`src/rtl/timer_unit.sv`:
```
// timer_unit: periodic interval timer with prescaler and interrupt request.
//   A load strobe (we_t) latches base/umbral from cfg and restarts the timer.
//   In RUN a 7-bit prescaler produces a tick every 2^base cycles; each tick
//   advances a 6-bit count that auto-reloads at umbral-1 and raises int_req.
//   A match while a request is still pending (and not being acked) sets ovf.
// Ports:
//   clk      in   system clock, rising edge
//   reset    in   synchronous active-low reset
//   we_t     in   one-cycle load strobe
//   cfg      in   [9]=enable, [8:6]=base, [5:0]=umbral (threshold)
//   int_ack  in   interrupt acknowledge pulse
//   int_req  out  level interrupt request, held until ack or load
//   ovf      out  sticky overrun flag
//   count    out  current tick count
//   running  out  high while in RUN
module timer_unit (
  input  logic       clk,
  input  logic       reset,
  input  logic       we_t,
  input  logic [9:0] cfg,
  input  logic       int_ack,
  output logic       int_req,
  output logic       ovf,
  output logic [5:0] count,
  output logic       running
);

  typedef enum logic {
    IDLE = 1'b0,
    RUN  = 1'b1
  } state_e;

  state_e     state_q, state_d;
  logic [2:0] base_q, base_d;
  logic [5:0] umbral_q, umbral_d;
  logic [6:0] presc_q, presc_d;
  logic [5:0] count_q, count_d;
  logic       int_req_q, int_req_d;
  logic       ovf_q, ovf_d;

  logic [6:0] presc_top;
  logic       tick;
  logic       match;

  // Terminal prescaler value 2^base - 1 (0 for base=0, 127 for base=7).
  assign presc_top = 7'((8'd1 << base_q) - 8'd1);
  assign tick      = (state_q == RUN) && (presc_q == presc_top);
  assign match     = tick && (count_q == (umbral_q - 6'd1));

  always_comb begin
    state_d   = state_q;
    base_d    = base_q;
    umbral_d  = umbral_q;
    presc_d   = presc_q;
    count_d   = count_q;
    int_req_d = int_req_q;
    ovf_d     = ovf_q;

    if (we_t) begin
      // Load wins over ack and over a coincident match.
      base_d    = cfg[8:6];
      umbral_d  = cfg[5:0];
      presc_d   = '0;
      count_d   = '0;
      int_req_d = 1'b0;
      ovf_d     = 1'b0;
      state_d   = (cfg[9] && (cfg[5:0] != '0)) ? RUN : IDLE;
    end else begin
      if (state_q == RUN) begin
        presc_d = tick ? '0 : presc_q + 7'd1;
        if (tick) begin
          count_d = match ? '0 : count_q + 6'd1;
        end
      end else begin
        presc_d = '0;
        count_d = '0;
      end

      if (match) begin
        // An ack in the match cycle consumes the old request, so no overrun.
        if (int_req_q && !int_ack) begin
          ovf_d = 1'b1;
        end
        int_req_d = 1'b1;
      end else if (int_ack) begin
        int_req_d = 1'b0;
      end
    end
  end

  always_ff @(posedge clk) begin
    if (!reset) begin
      state_q   <= IDLE;
      base_q    <= '0;
      umbral_q  <= '0;
      presc_q   <= '0;
      count_q   <= '0;
      int_req_q <= 1'b0;
      ovf_q     <= 1'b0;
    end else begin
      state_q   <= state_d;
      base_q    <= base_d;
      umbral_q  <= umbral_d;
      presc_q   <= presc_d;
      count_q   <= count_d;
      int_req_q <= int_req_d;
      ovf_q     <= ovf_d;
    end
  end

  assign int_req = int_req_q;
  assign ovf     = ovf_q;
  assign count   = count_q;
  assign running = (state_q == RUN);

endmodule

```
`config.mk`:
```
export PLATFORM = ihp-sg13g2
export DESIGN_NAME = timer_unit
export DESIGN_NICKNAME = d
export VERILOG_FILES = /design/src/rtl/timer_unit.sv
export SDC_FILE = /design/constraint.sdc
export NUM_CORES = 1
export LEC_CHECK = 0
export ABC_CLOCK_PERIOD_IN_PS = 1800
export BUFFER_PORTS_ARGS = -buffer_cell sg13g2_buf_2
export CELL_PAD_IN_SITES_DETAIL_PLACEMENT = 0
export CELL_PAD_IN_SITES_GLOBAL_PLACEMENT = 1
export CORE_MARGIN = 20
export CORE_UTILIZATION = 48
export CTS_CLUSTER_SIZE = 6
export DETAILED_ROUTE_END_ITERATION = 16
export PLACE_DENSITY = 0.93
export SETUP_SLACK_MARGIN = 0.4
export SYNTH_ARGS = -nofsm -noshare
export SYNTH_HDL_FRONTEND = slang
export SYNTH_SLANG_ARGS = --single-unit
```
`constraint.sdc`:
```
create_clock -name clk -period 1.8 [get_ports clk]
set_input_delay 0.18 -clock clk [delete_from_list [all_inputs] [get_ports clk]]
set_output_delay 0.18 -clock clk [all_outputs]
set_load 0.005 [all_outputs]
```
==> impl_metrics.json, run 1 <==
{
  "outcome": "complete, no violations",
  "tritoncts.num_buffers": 5,
  "avgRoutedWirePerCell_um": 19.9,
  "timing.final.max_slew_violations": 0,
  "critical_path_required_ps": 1860,
  "comb_power_share_pct": 7.9,
  "final_cell_mix": "tiehi (25), dfrbpq_1 (24), buf_2 (23)",
  "worstMarginPinSlew_ps": 197,
  "hold_path_end": "base_q[0]",
  "final.period_utilization_pct": 74.6,
  "firstDrtPassIters": 4,
  "ff_to_ff_end": "count[1]",
  "seq_total_area_yosys_pct": 46.1,
  "path_common_cell": "nand4_1",
  "yosysUniqueCellTypes": 27,
  "synth_warnings": 1,
  "floorplan.io_pins": 23,
  "cp_cell_sequence": "xnor2_1 -> nand4_1 -> and3_1 -> or4_1 -> buf_2 -> nand4_1 -> nand3_1",
  "synth_area_sq_um": 2650,
  "first_global_vias": 1235,
  "grt_pass1_wl_um": 7350,
  "layout.cells.most_common": "tiehi",
  "hold_class": "in2reg",
  "post_route_cells_drive_above_1_share_pct": 14.5,
  "power_density_nw_per_um2": 345,
  "floorplan.tapcells": 0,
  "regToRegSetupSlack_ps": 460,
  "switchingPower_mw": 0.175,
  "worst_ir_drop_vdd_mv": 5.30,
  "critPathCaptureType": "register",
  "count_of_maximum_capacitance_violations": 0,
  "total_negative_slack_ps": 0,
  "num_vias": 1313,
  "fmax_mhz": 744,
  "internal-power_mw": 0.912,
  "critPathMaxFanout": 7,
  "post_drt_antenna_nets": 0,
  "maxSlewHeadroom_pct": 92.2,
  "finalWeightedCongestion": 0.514,
  "tritoncts_num_sinks": 25,
  "port_buffers": 22,
  "timing.critical_path.slowest_cell_delay_ps": 280,
  "metal3_length_um": 2220,
  "place.detailed.instances": 217,
  "cts_tree": "built",
  "final.min_clock_period_ps": 1340,
  "crit_path_top_delay_cell": "or4_1",
  "depth_of_the_worst_hold_timing_path": 2,
  "root_buffer_selected_by_cts": "buf_4",
  "drt-vias-per-instance": 5.76,
  "std_cell_rows": 18,
  "die_h_um": 114,
  "rr_startpoint": "count[1]",
  "initial_utilization_pct": 52.8,
  "sequentialPowerShare_pct": 71.2,
  "coreArea_sq_um": 5030,
  "clkLatencyLatePin_ps": 200,
  "detail_route.iter0.violations": 36,
  "nNetsFinal": 241,
  "part_of_the_power_in_the_clock_network_pct": 20.9,
  "hpwlAfterDp_um": 3680,
  "reg_clk_slew_reported_paths_ps": 50,
  "grt_start_max_net_pins": 9,
  "remaining_drc_errors": 0,
  "synth.ff_latch_count": 25,
  "grt_usage_pct": 5.11,
  "timing_hold_violations_final": 0,
  "antenna_found_initial": 0,
  "buffers_from_clock_root_to_sink_at_most": 2,
  "antenna-diode-count": 0,
  "postSynthAreaPerCell_sq_um": 15.5,
  "clock_tree.htree_level_count": 2,
  "crit_arrival_ps": 1410,
  "min_from": "reset",
  "path_class": "reg2reg",
  "layout.cells.non_filler": 228,
  "power.leakage_nw": 125,
  "globalRoute.totalOverflow": 0,
  "route.final.wire_length_um": 4540,
  "finalClockSkew_ps": 6.59,
  "area_delta_synth_final_pct": 18.6,
  "cp-start-kind": "register",
  "die_w_um": 114,
  "final-setup-viol-count": 0,
  "drv_fanout": 0,
  "wl_metal2_um": 2220,
  "detailroute.wirelength.metal4_um": 96,
  "grt_setup_unrepaired": "no",
  "sw_frac_of_total_pct": 16.1,
  "worst-r2r-cell-count": 7,
  "netlist_instances": 171,
  "floorplan.die_area_sq_um": 13100
}
[cells by family (layout without fill, tap and decap cells)]
family,after synthesis,count (layout),share of synthesized area [%]
other cells,1,25,0.273
simple gates,95,95,33.3
compound gates,18,18,6.63
xor+xnor,11,11,6.02
flops,25,25,46.1
mux,6,6,4.10
buf+inv,15,48,3.55
[per-stage QoR]
| stage | util, % | area [sq um] | setup WS, ps | hold WS (ps) | total power [mW] |
|---|---|---|---|---|---|
| CTS | 61.9 | 3120 | 418 | 151 | 1.09 |
| detailed placement | 60.2 | 3030 | 442 | 300 | 0.866 |
| finish | 62.6 | 3150 | 456 | 156 | 1.09 |
| global route | 62.6 | 3150 | 399 | 148 | 1.12 |
| floorplan | - | 2830 | 658 | 274 | 0.842 |
| global placement | 60.2 | 3030 | 510 | 280 | 0.862 |
[sequential cells by signal, indices dropped and copies added (netlist names)]
register  count
count         6
running       1
presc_q       7
int_req       1
base_q        3
ovf           1
umbral_q      6
[Yosys cell counts]
cell type / instances / area share, %
nand4_1: 10 / 4.1
dfrbpq_1: 25 / 46
nor3_1: 5 / 1.7
nand2_1: 10 / 2.7
or2_1: 2 / 0.68
nor4_1: 2 / 0.82
or3_1: 1 / 0.48
nor2b_1: 4 / 1.4
nand2_2: 1 / 0.41
a221oi_1: 2 / 1.1
a22oi_1: 1 / 0.41
tiehi: 1 / 0.27
mux2_1: 6 / 4.1
xor2_1: 4 / 2.2
inv_1: 9 / 1.8
or4_1: 4 / 2.2
a21oi_1: 6 / 2.1
o21ai_1: 9 / 3.1
nand3_1: 19 / 6.5
nor4_2: 1 / 0.82
and3_1: 1 / 0.48
nand2b_1: 4 / 1.4
buf_1: 5 / 1.4
buf_2: 1 / 0.34
and2_1: 17 / 5.8
nor2_1: 14 / 3.8
xnor2_1: 7 / 3.8
[worst max path at each step]
stage                startpoint  endpoint  slack [ps]  depth (start not counted)
finish                 count[1]  count[1]         460                          7
global route           count[1]  count[1]         400                          7
CTS                    count[0]  count[1]         420                          7
detailed placement  umbral_q[1]  count[1]         440                          7
global placement       count[0]  count[1]         510                          7
floorplan             base_q[0]       ovf         660                          6
[worst max-delay path: cells and delay by family, from the launching register on]
kind,cells,cell delay [ps]
flip-flops,1,270
XOR/XNOR,1,130
AND/OR/NAND/NOR,5,680
buffers and inverters,1,140
[cell type report]
cell class                 count  area (sq um)
clock buffer                   5          72.6
clock inverter                 3          16.3
fill                         293          1880
inverter                       9          49.0
multi-input combinational    130          1340
sequential                    25          1230
tie                           25           181
timing repair buffer          31           267
[repair_timing]
action / in CTS / in global routing
endpoints found under the setup margin: 0 / 5
gates resized for setup: 0 / 4
setup buffers: 0 / 3
hold buffers: 0 / 0
[routing by layer]
metal	global-route usage (%)	vias up	part of all wire, %
Metal3	8.57	36	49
Metal4	0	0	2.1
Metal2	12.3	572	49
Metal1	-	705	-
Metal5	0	-	0
[power by group through the flow]
stage | logic [mW] | registers, mW | clock network (mW)
after floorplan | 0.0615 | 0.781 | 0
after global placement | 0.0795 | 0.783 | 0
after detailed placement | 0.0828 | 0.783 | 0
after CTS | 0.0830 | 0.773 | 0.235
after global routing | 0.0943 | 0.774 | 0.256
final | 0.0854 | 0.774 | 0.227
Power figures use the tool's default switching activity.
==> run 2, diff against run 1 <==
Settings changed: ABC_CLOCK_PERIOD_IN_PS 1800 to 1300, CORE_UTILIZATION 48 to 45, PLACE_DENSITY 0.93 to 0.88.
Clock period 1.8 ns to 1.3 ns, I/O delays scaled along.
==> impl_metrics.json, run 2 (synthesis gave the netlist of run 1 again) <==
{
  "part_of_the_power_in_the_clock_network_pct": 20.8,
  "globalRoute.totalOverflow": 0,
  "layout.cells.non_filler": 239,
  "final.min_clock_period_ps": 1250,
  "area_delta_synth_final_pct": 24.5,
  "grt_pass1_wl_um": 7600,
  "grt_usage_pct": 4.92,
  "floorplan.die_area_sq_um": 13600,
  "post_place_instance_area_sq_um": 3060,
  "nNetsFinal": 252,
  "min_from": "reset",
  "avgRoutedWirePerCell_um": 19.8,
  "worstMarginPinSlew_ps": 206,
  "grt_start_max_net_pins": 9,
  "clkLatencyLatePin_ps": 200,
  "fmax_mhz": 800,
  "path_common_cell": "or4_1",
  "tritoncts.num_buffers": 5,
  "die_w_um": 117,
  "comb_power_share_pct": 8.7,
  "worst_ir_drop_vdd_mv": 6.30,
  "critPathLaunch": "umbral_q[3]",
  "remaining_drc_errors": 0,
  "cp_cell_sequence": "nor4_2 -> xnor2_1 -> a221oi_1 -> or4_1 -> or4_1 -> a21oi_2",
  "route.final.wire_length_um": 4730,
  "root_buffer_selected_by_cts": "buf_4",
  "timing.final.max_slew_violations": 0,
  "cp-start-kind": "register",
  "regMostFlops": "presc_q",
  "post-route-util_pct": 60.3,
  "timing.critical_path.slowest_cell_delay_ps": 250,
  "post_route_cells_drive_above_1_share_pct": 22.6,
  "floorplan.tapcells": 0,
  "final-setup-viol-count": 0,
  "switchingPower_mw": 0.249,
  "finalWeightedCongestion": 0.518,
  "rr_startpoint": "umbral_q[3]",
  "critPathMaxFanout": 4,
  "critical_path_required_ps": 1380,
  "fin_area_sq_um": 3310,
  "maxSlewHeadroom_pct": 91.8,
  "internal-power_mw": 1.27,
  "final.period_utilization_pct": 96.2,
  "antenna_found_initial": 0,
  "initial_utilization_pct": 48.4,
  "drt-vias-per-instance": 5.36,
  "final_cell_mix": "tiehi (25), buf_2 (24), nand3_1 (19)",
  "num_vias": 1281,
  "crit_path_top_delay_cell": "or4_1",
  "std_cell_rows": 19,
  "tritoncts_num_sinks": 25,
  "cts_tree": "built",
  "count_of_maximum_capacitance_violations": 0,
  "floorplan.io_pins": 23,
  "place.detailed.instances": 220,
  "hpwlAfterDp_um": 3690,
  "cts_hold_buffers": 0,
  "power_density_nw_per_um2": 461,
  "detail_route.iter0.violations": 77,
  "antenna-diode-count": 0,
  "coreArea_sq_um": 5480,
  "buffers_from_clock_root_to_sink_at_most": 2,
  "first_global_vias": 1272,
  "outcome": "complete, no violations",
  "crit_arrival_ps": 1330,
  "path_class": "reg2reg",
  "finalClockSkew_ps": 7.36,
  "post_drt_antenna_nets": 0,
  "hold_class": "in2reg",
  "post-layout-total-power_mw": 1.52,
  "timing_hold_violations_final": 0,
  "sequentialPowerShare_pct": 70.5,
  "drv_fanout": 0,
  "largest_reg_flops": 7,
  "grt_setup_unrepaired": "yes",
  "port_buffers": 22,
  "sw_frac_of_total_pct": 16.4,
  "layout.cells.most_common": "tiehi",
  "clock_tree.htree_level_count": 2,
  "power.leakage_nw": 147,
  "reg_clk_slew_reported_paths_ps": 50,
  "firstDrtPassIters": 4,
  "die_h_um": 117,
  "critPathCaptureType": "register"
}
[run 2: changes by cell type in the layout (fill, tap and decap cells not counted), moves of 6 or more]
| cell | change |
|---|---|
| dfrbpq_1 | -10 |
| buf_1 | +9 |
| nor2_1 | -6 |
| dfrbpq_2 | +10 |
| nor2_2 | +6 |
[run 2: stage by stage]
step           hold slack (ps)  setup slack, ps  setup TNS (ps)
2_1_floorplan              274              182               0
3_3_place_gp               278             66.1               0
3_5_place_dp               281             52.4               0
4_1_cts                    102             56.7               0
5_1_grt                    107            -1.38           -1.38
6_report                   110             49.9               0
[run 2: cell type report]
cell class | count | area, sq um
clock buffers | 5 | 72.6
tie cells | 25 | 181
repair buffers | 42 | 365
fillers | 316 | 2180
clock inverters | 3 | 16.3
flip-flops and latches | 25 | 1240
multi-input cells | 130 | 1380
inverters | 9 | 49.0
[run 2: repair_timing]
item,4_1_cts,5_1_grt
setup buffers,10,1
endpoints found under the setup margin,15,15
pin swaps,14,14
gates resized for setup,13,9
[run 2: worst paths after layout]
check | to | slack, ps | cells after the start
min | base_q[2] | 110 | 2
min reg2reg | ovf | 310 | 2
max reg2reg | ovf | 50 | 6
max | ovf | 50 | 6
[run 2: power by group through the flow]
stage	Combinational, mW	Sequential (mW)	Clock, mW
floorplan	0.0861	1.08	0
global placement	0.113	1.09	0
detailed placement	0.116	1.09	0
CTS	0.127	1.07	0.334
global route	0.148	1.07	0.358
finish	0.133	1.07	0.317
[run 2: worst max-delay path: cells and delay by family (launching register included)]
| family | cells | cell delay [ps] |
|---|---|---|
| AND/OR/NAND/NOR | 3 | 660 |
| flip-flops | 1 | 200 |
| AO/OA/AOI/OAI | 2 | 150 |
| XOR/XNOR | 1 | 130 |
[run 2: layer usage]
layer / share of wire [%] / wire length (um) / track usage (%)
Metal4: 1.4 / 65 / 0
Metal3: 48 / 2250 / 8.41
Metal2: 51 / 2410 / 11.6
Metal5: 0 / 0 / 0
==> run 3, diff against run 2 <==
Settings changed: CORE_ASPECT_RATIO set to 1.75, CORE_UTILIZATION 45 to 35, PLACE_DENSITY 0.88 to 0.63.
==> impl_metrics.json, run 3 (synthesis gave the netlist of run 1 again) <==
{
  "detail_route.iter0.violations": 69,
  "min_from": "reset",
  "cpLargestDelayFamily": "simple AND/OR/NAND/NOR gates",
  "cp-start-kind": "register",
  "num-fill-cells": 449,
  "finalWeightedCongestion": 0.480,
  "part_of_the_power_in_the_clock_network_pct": 21.1,
  "worst-r2r-cell-count": 8,
  "worst_ir_drop_vdd_mv": 3.14,
  "power_density_nw_per_um2": 464,
  "reg_clk_slew_reported_paths_ps": 50,
  "final.min_clock_period_ps": 1260,
  "cp_cell_sequence": "nor4_2 -> buf_1 -> nor3_2 -> a221oi_1 -> or4_1 -> buf_8 -> nand4_1 -> nand3_1",
  "floorplan.io_pins": 23,
  "depth_of_the_worst_hold_timing_path": 2,
  "root_buffer_selected_by_cts": "buf_4",
  "switchingPower_mw": 0.263,
  "tritoncts_num_sinks": 25,
  "hpwlAfterDp_um": 4390,
  "crit_path_top_delay_cell": "dfrbpq_2",
  "coreArea_sq_um": 7160,
  "critical_path_required_ps": 1380,
  "critPathMaxFanout": 8,
  "total_negative_slack_ps": 0,
  "largest_reg_flops": 7,
  "avgRoutedWirePerCell_um": 22.8,
  "post_route_cells_drive_above_1_share_pct": 22.8,
  "route.final.wire_length_um": 5500,
  "drt-vias-per-instance": 5.50,
  "cts_hold_buffers": 0,
  "critPathCaptureType": "register",
  "path_class": "reg2reg",
  "grt_pass1_wl_um": 8530,
  "final-setup-viol-count": 0,
  "count_of_maximum_capacitance_violations": 0,
  "first_global_vias": 1313,
  "grt_setup_unrepaired": "yes",
  "multi_input_area_sq_um": 1370,
  "layout.cells.most_common": "buf_2",
  "remaining_drc_errors": 0,
  "initial_utilization_pct": 37.1,
  "die_w_um": 106,
  "post_drt_antenna_nets": 0,
  "drv_fanout": 0,
  "die_h_um": 155,
  "post_place_instance_area_sq_um": 3090,
  "clkLatencyLatePin_ps": 200,
  "final_cell_mix": "buf_2 (27), tiehi (25), nand3_1 (19)",
  "cts_tree": "built",
  "regMostFlops": "presc_q",
  "timing.critical_path.slowest_cell_delay_ps": 200,
  "hold_class": "in2reg",
  "crit_arrival_ps": 1340,
  "grt_usage_pct": 4.90,
  "comb_power_share_pct": 9.1,
  "regToRegSetupSlack_ps": 40,
  "cp.buffers_inverters": 2,
  "post-route-util_pct": 46.3,
  "globalRoute.totalOverflow": 0,
  "hold_path_end": "base_q[0]",
  "area.sequential_sq_um": 1240,
  "rr_startpoint": "umbral_q[3]",
  "tritoncts.num_buffers": 5,
  "buffers_from_clock_root_to_sink_at_most": 2,
  "finalClockSkew_ps": 7.21,
  "outcome": "complete, no violations",
  "power.leakage_nw": 250,
  "floorplan.die_area_sq_um": 16400,
  "fin_area_sq_um": 3320,
  "ff_to_ff_end": "count[4]",
  "clock_tree.htree_level_count": 2,
  "nNetsFinal": 254,
  "internal-power_mw": 1.28,
  "firstDrtPassIters": 4,
  "std_cell_rows": 29,
  "num_vias": 1325,
  "floorplan.tapcells": 0,
  "port_buffers": 22,
  "maxSlewHeadroom_pct": 91.9,
  "worstMarginPinSlew_ps": 204,
  "timing_hold_violations_final": 0,
  "sw_frac_of_total_pct": 17.1,
  "antenna-diode-count": 0,
  "final.period_utilization_pct": 96.9,
  "area_delta_synth_final_pct": 24.9,
  "fmax_mhz": 794,
  "antenna_found_initial": 0,
  "sequentialPowerShare_pct": 69.8,
  "timing.final.max_slew_violations": 0,
  "grt_start_max_net_pins": 9
}
## run 3: changes by cell type in the layout (fill, tap and decap cells not counted)
cell      delta
buf_2        +3
buf_1        -1
dfrbpq_1     +1
dfrbpq_2     -1
nor2b_1      +1
nor2b_2      -1
nor3_1       -1
nor3_2       +1
nor4_1       +1
nor4_2       -1
## run 3: stage by stage
stage	power, mW	hold WS [ps]	setup slack, ps	cells
global route	1.61	90.5	-46.2	241
detailed placement	1.21	292	-27.5	224
CTS	1.55	89.2	5.04	239
floorplan	1.17	274	182	195
global placement	1.21	283	-5.00	224
finish	1.54	96.6	40.0	241
## run 3: layout make-up
class / instances / share of cell area, %
flip-flops and latches: 25 / 37.5
repair buffers: 44 / 11.6
clock inverters: 3 / 0.492
clock buffers: 5 / 2.19
inverters: 9 / 1.48
multi-input cells: 130 / 41.3
tie cells: 25 / 5.47
## run 3: worst register-to-register path: stages, from the launching register on
cell and delay, ps:
dfrbpq_2 200, nor4_2 200, buf_1 120, nor3_2 30
a221oi_1 120, or4_1 190, buf_8 110, nand4_1 120
nand3_1 60
## run 3: worst max path at each step
stage / start / end / depth (start not counted)
6_report: umbral_q[3] / count[4] / 8
5_1_grt: umbral_q[3] / count[1] / 8
4_1_cts: umbral_q[0] / ovf / 6
3_5_place_dp: umbral_q[0] / count[4] / 7
3_3_place_gp: umbral_q[0] / count[4] / 7
2_1_floorplan: umbral_q[2] / ovf / 6
## run 3: power groups by stage
stage / registers [mW] / logic (mW) / clock network [mW]
after floorplan: 1.08 / 0.0861 / 0
after CTS: 1.07 / 0.136 / 0.340
after global placement: 1.09 / 0.121 / 0
after global routing: 1.07 / 0.156 / 0.379
after detailed placement: 1.09 / 0.123 / 0
final: 1.07 / 0.140 / 0.325
## run 3: routing by layer
metal / GRT usage (%) / up-vias / wire [um]
Metal2: 15.5 / 568 / 3740
Metal1: - / 734 / -
Metal3: 5.37 / 21 / 1590
Metal5: 0 / - / 6
Metal4: 0 / 2 / 159
## run 3: timing repair
action,in CTS,in global routing
setup buffers,7,2
cloned,0,0
resized for setup,17,4
pin swaps,23,11
hold endpoints to repair,0,0
setup endpoints to repair,15,15
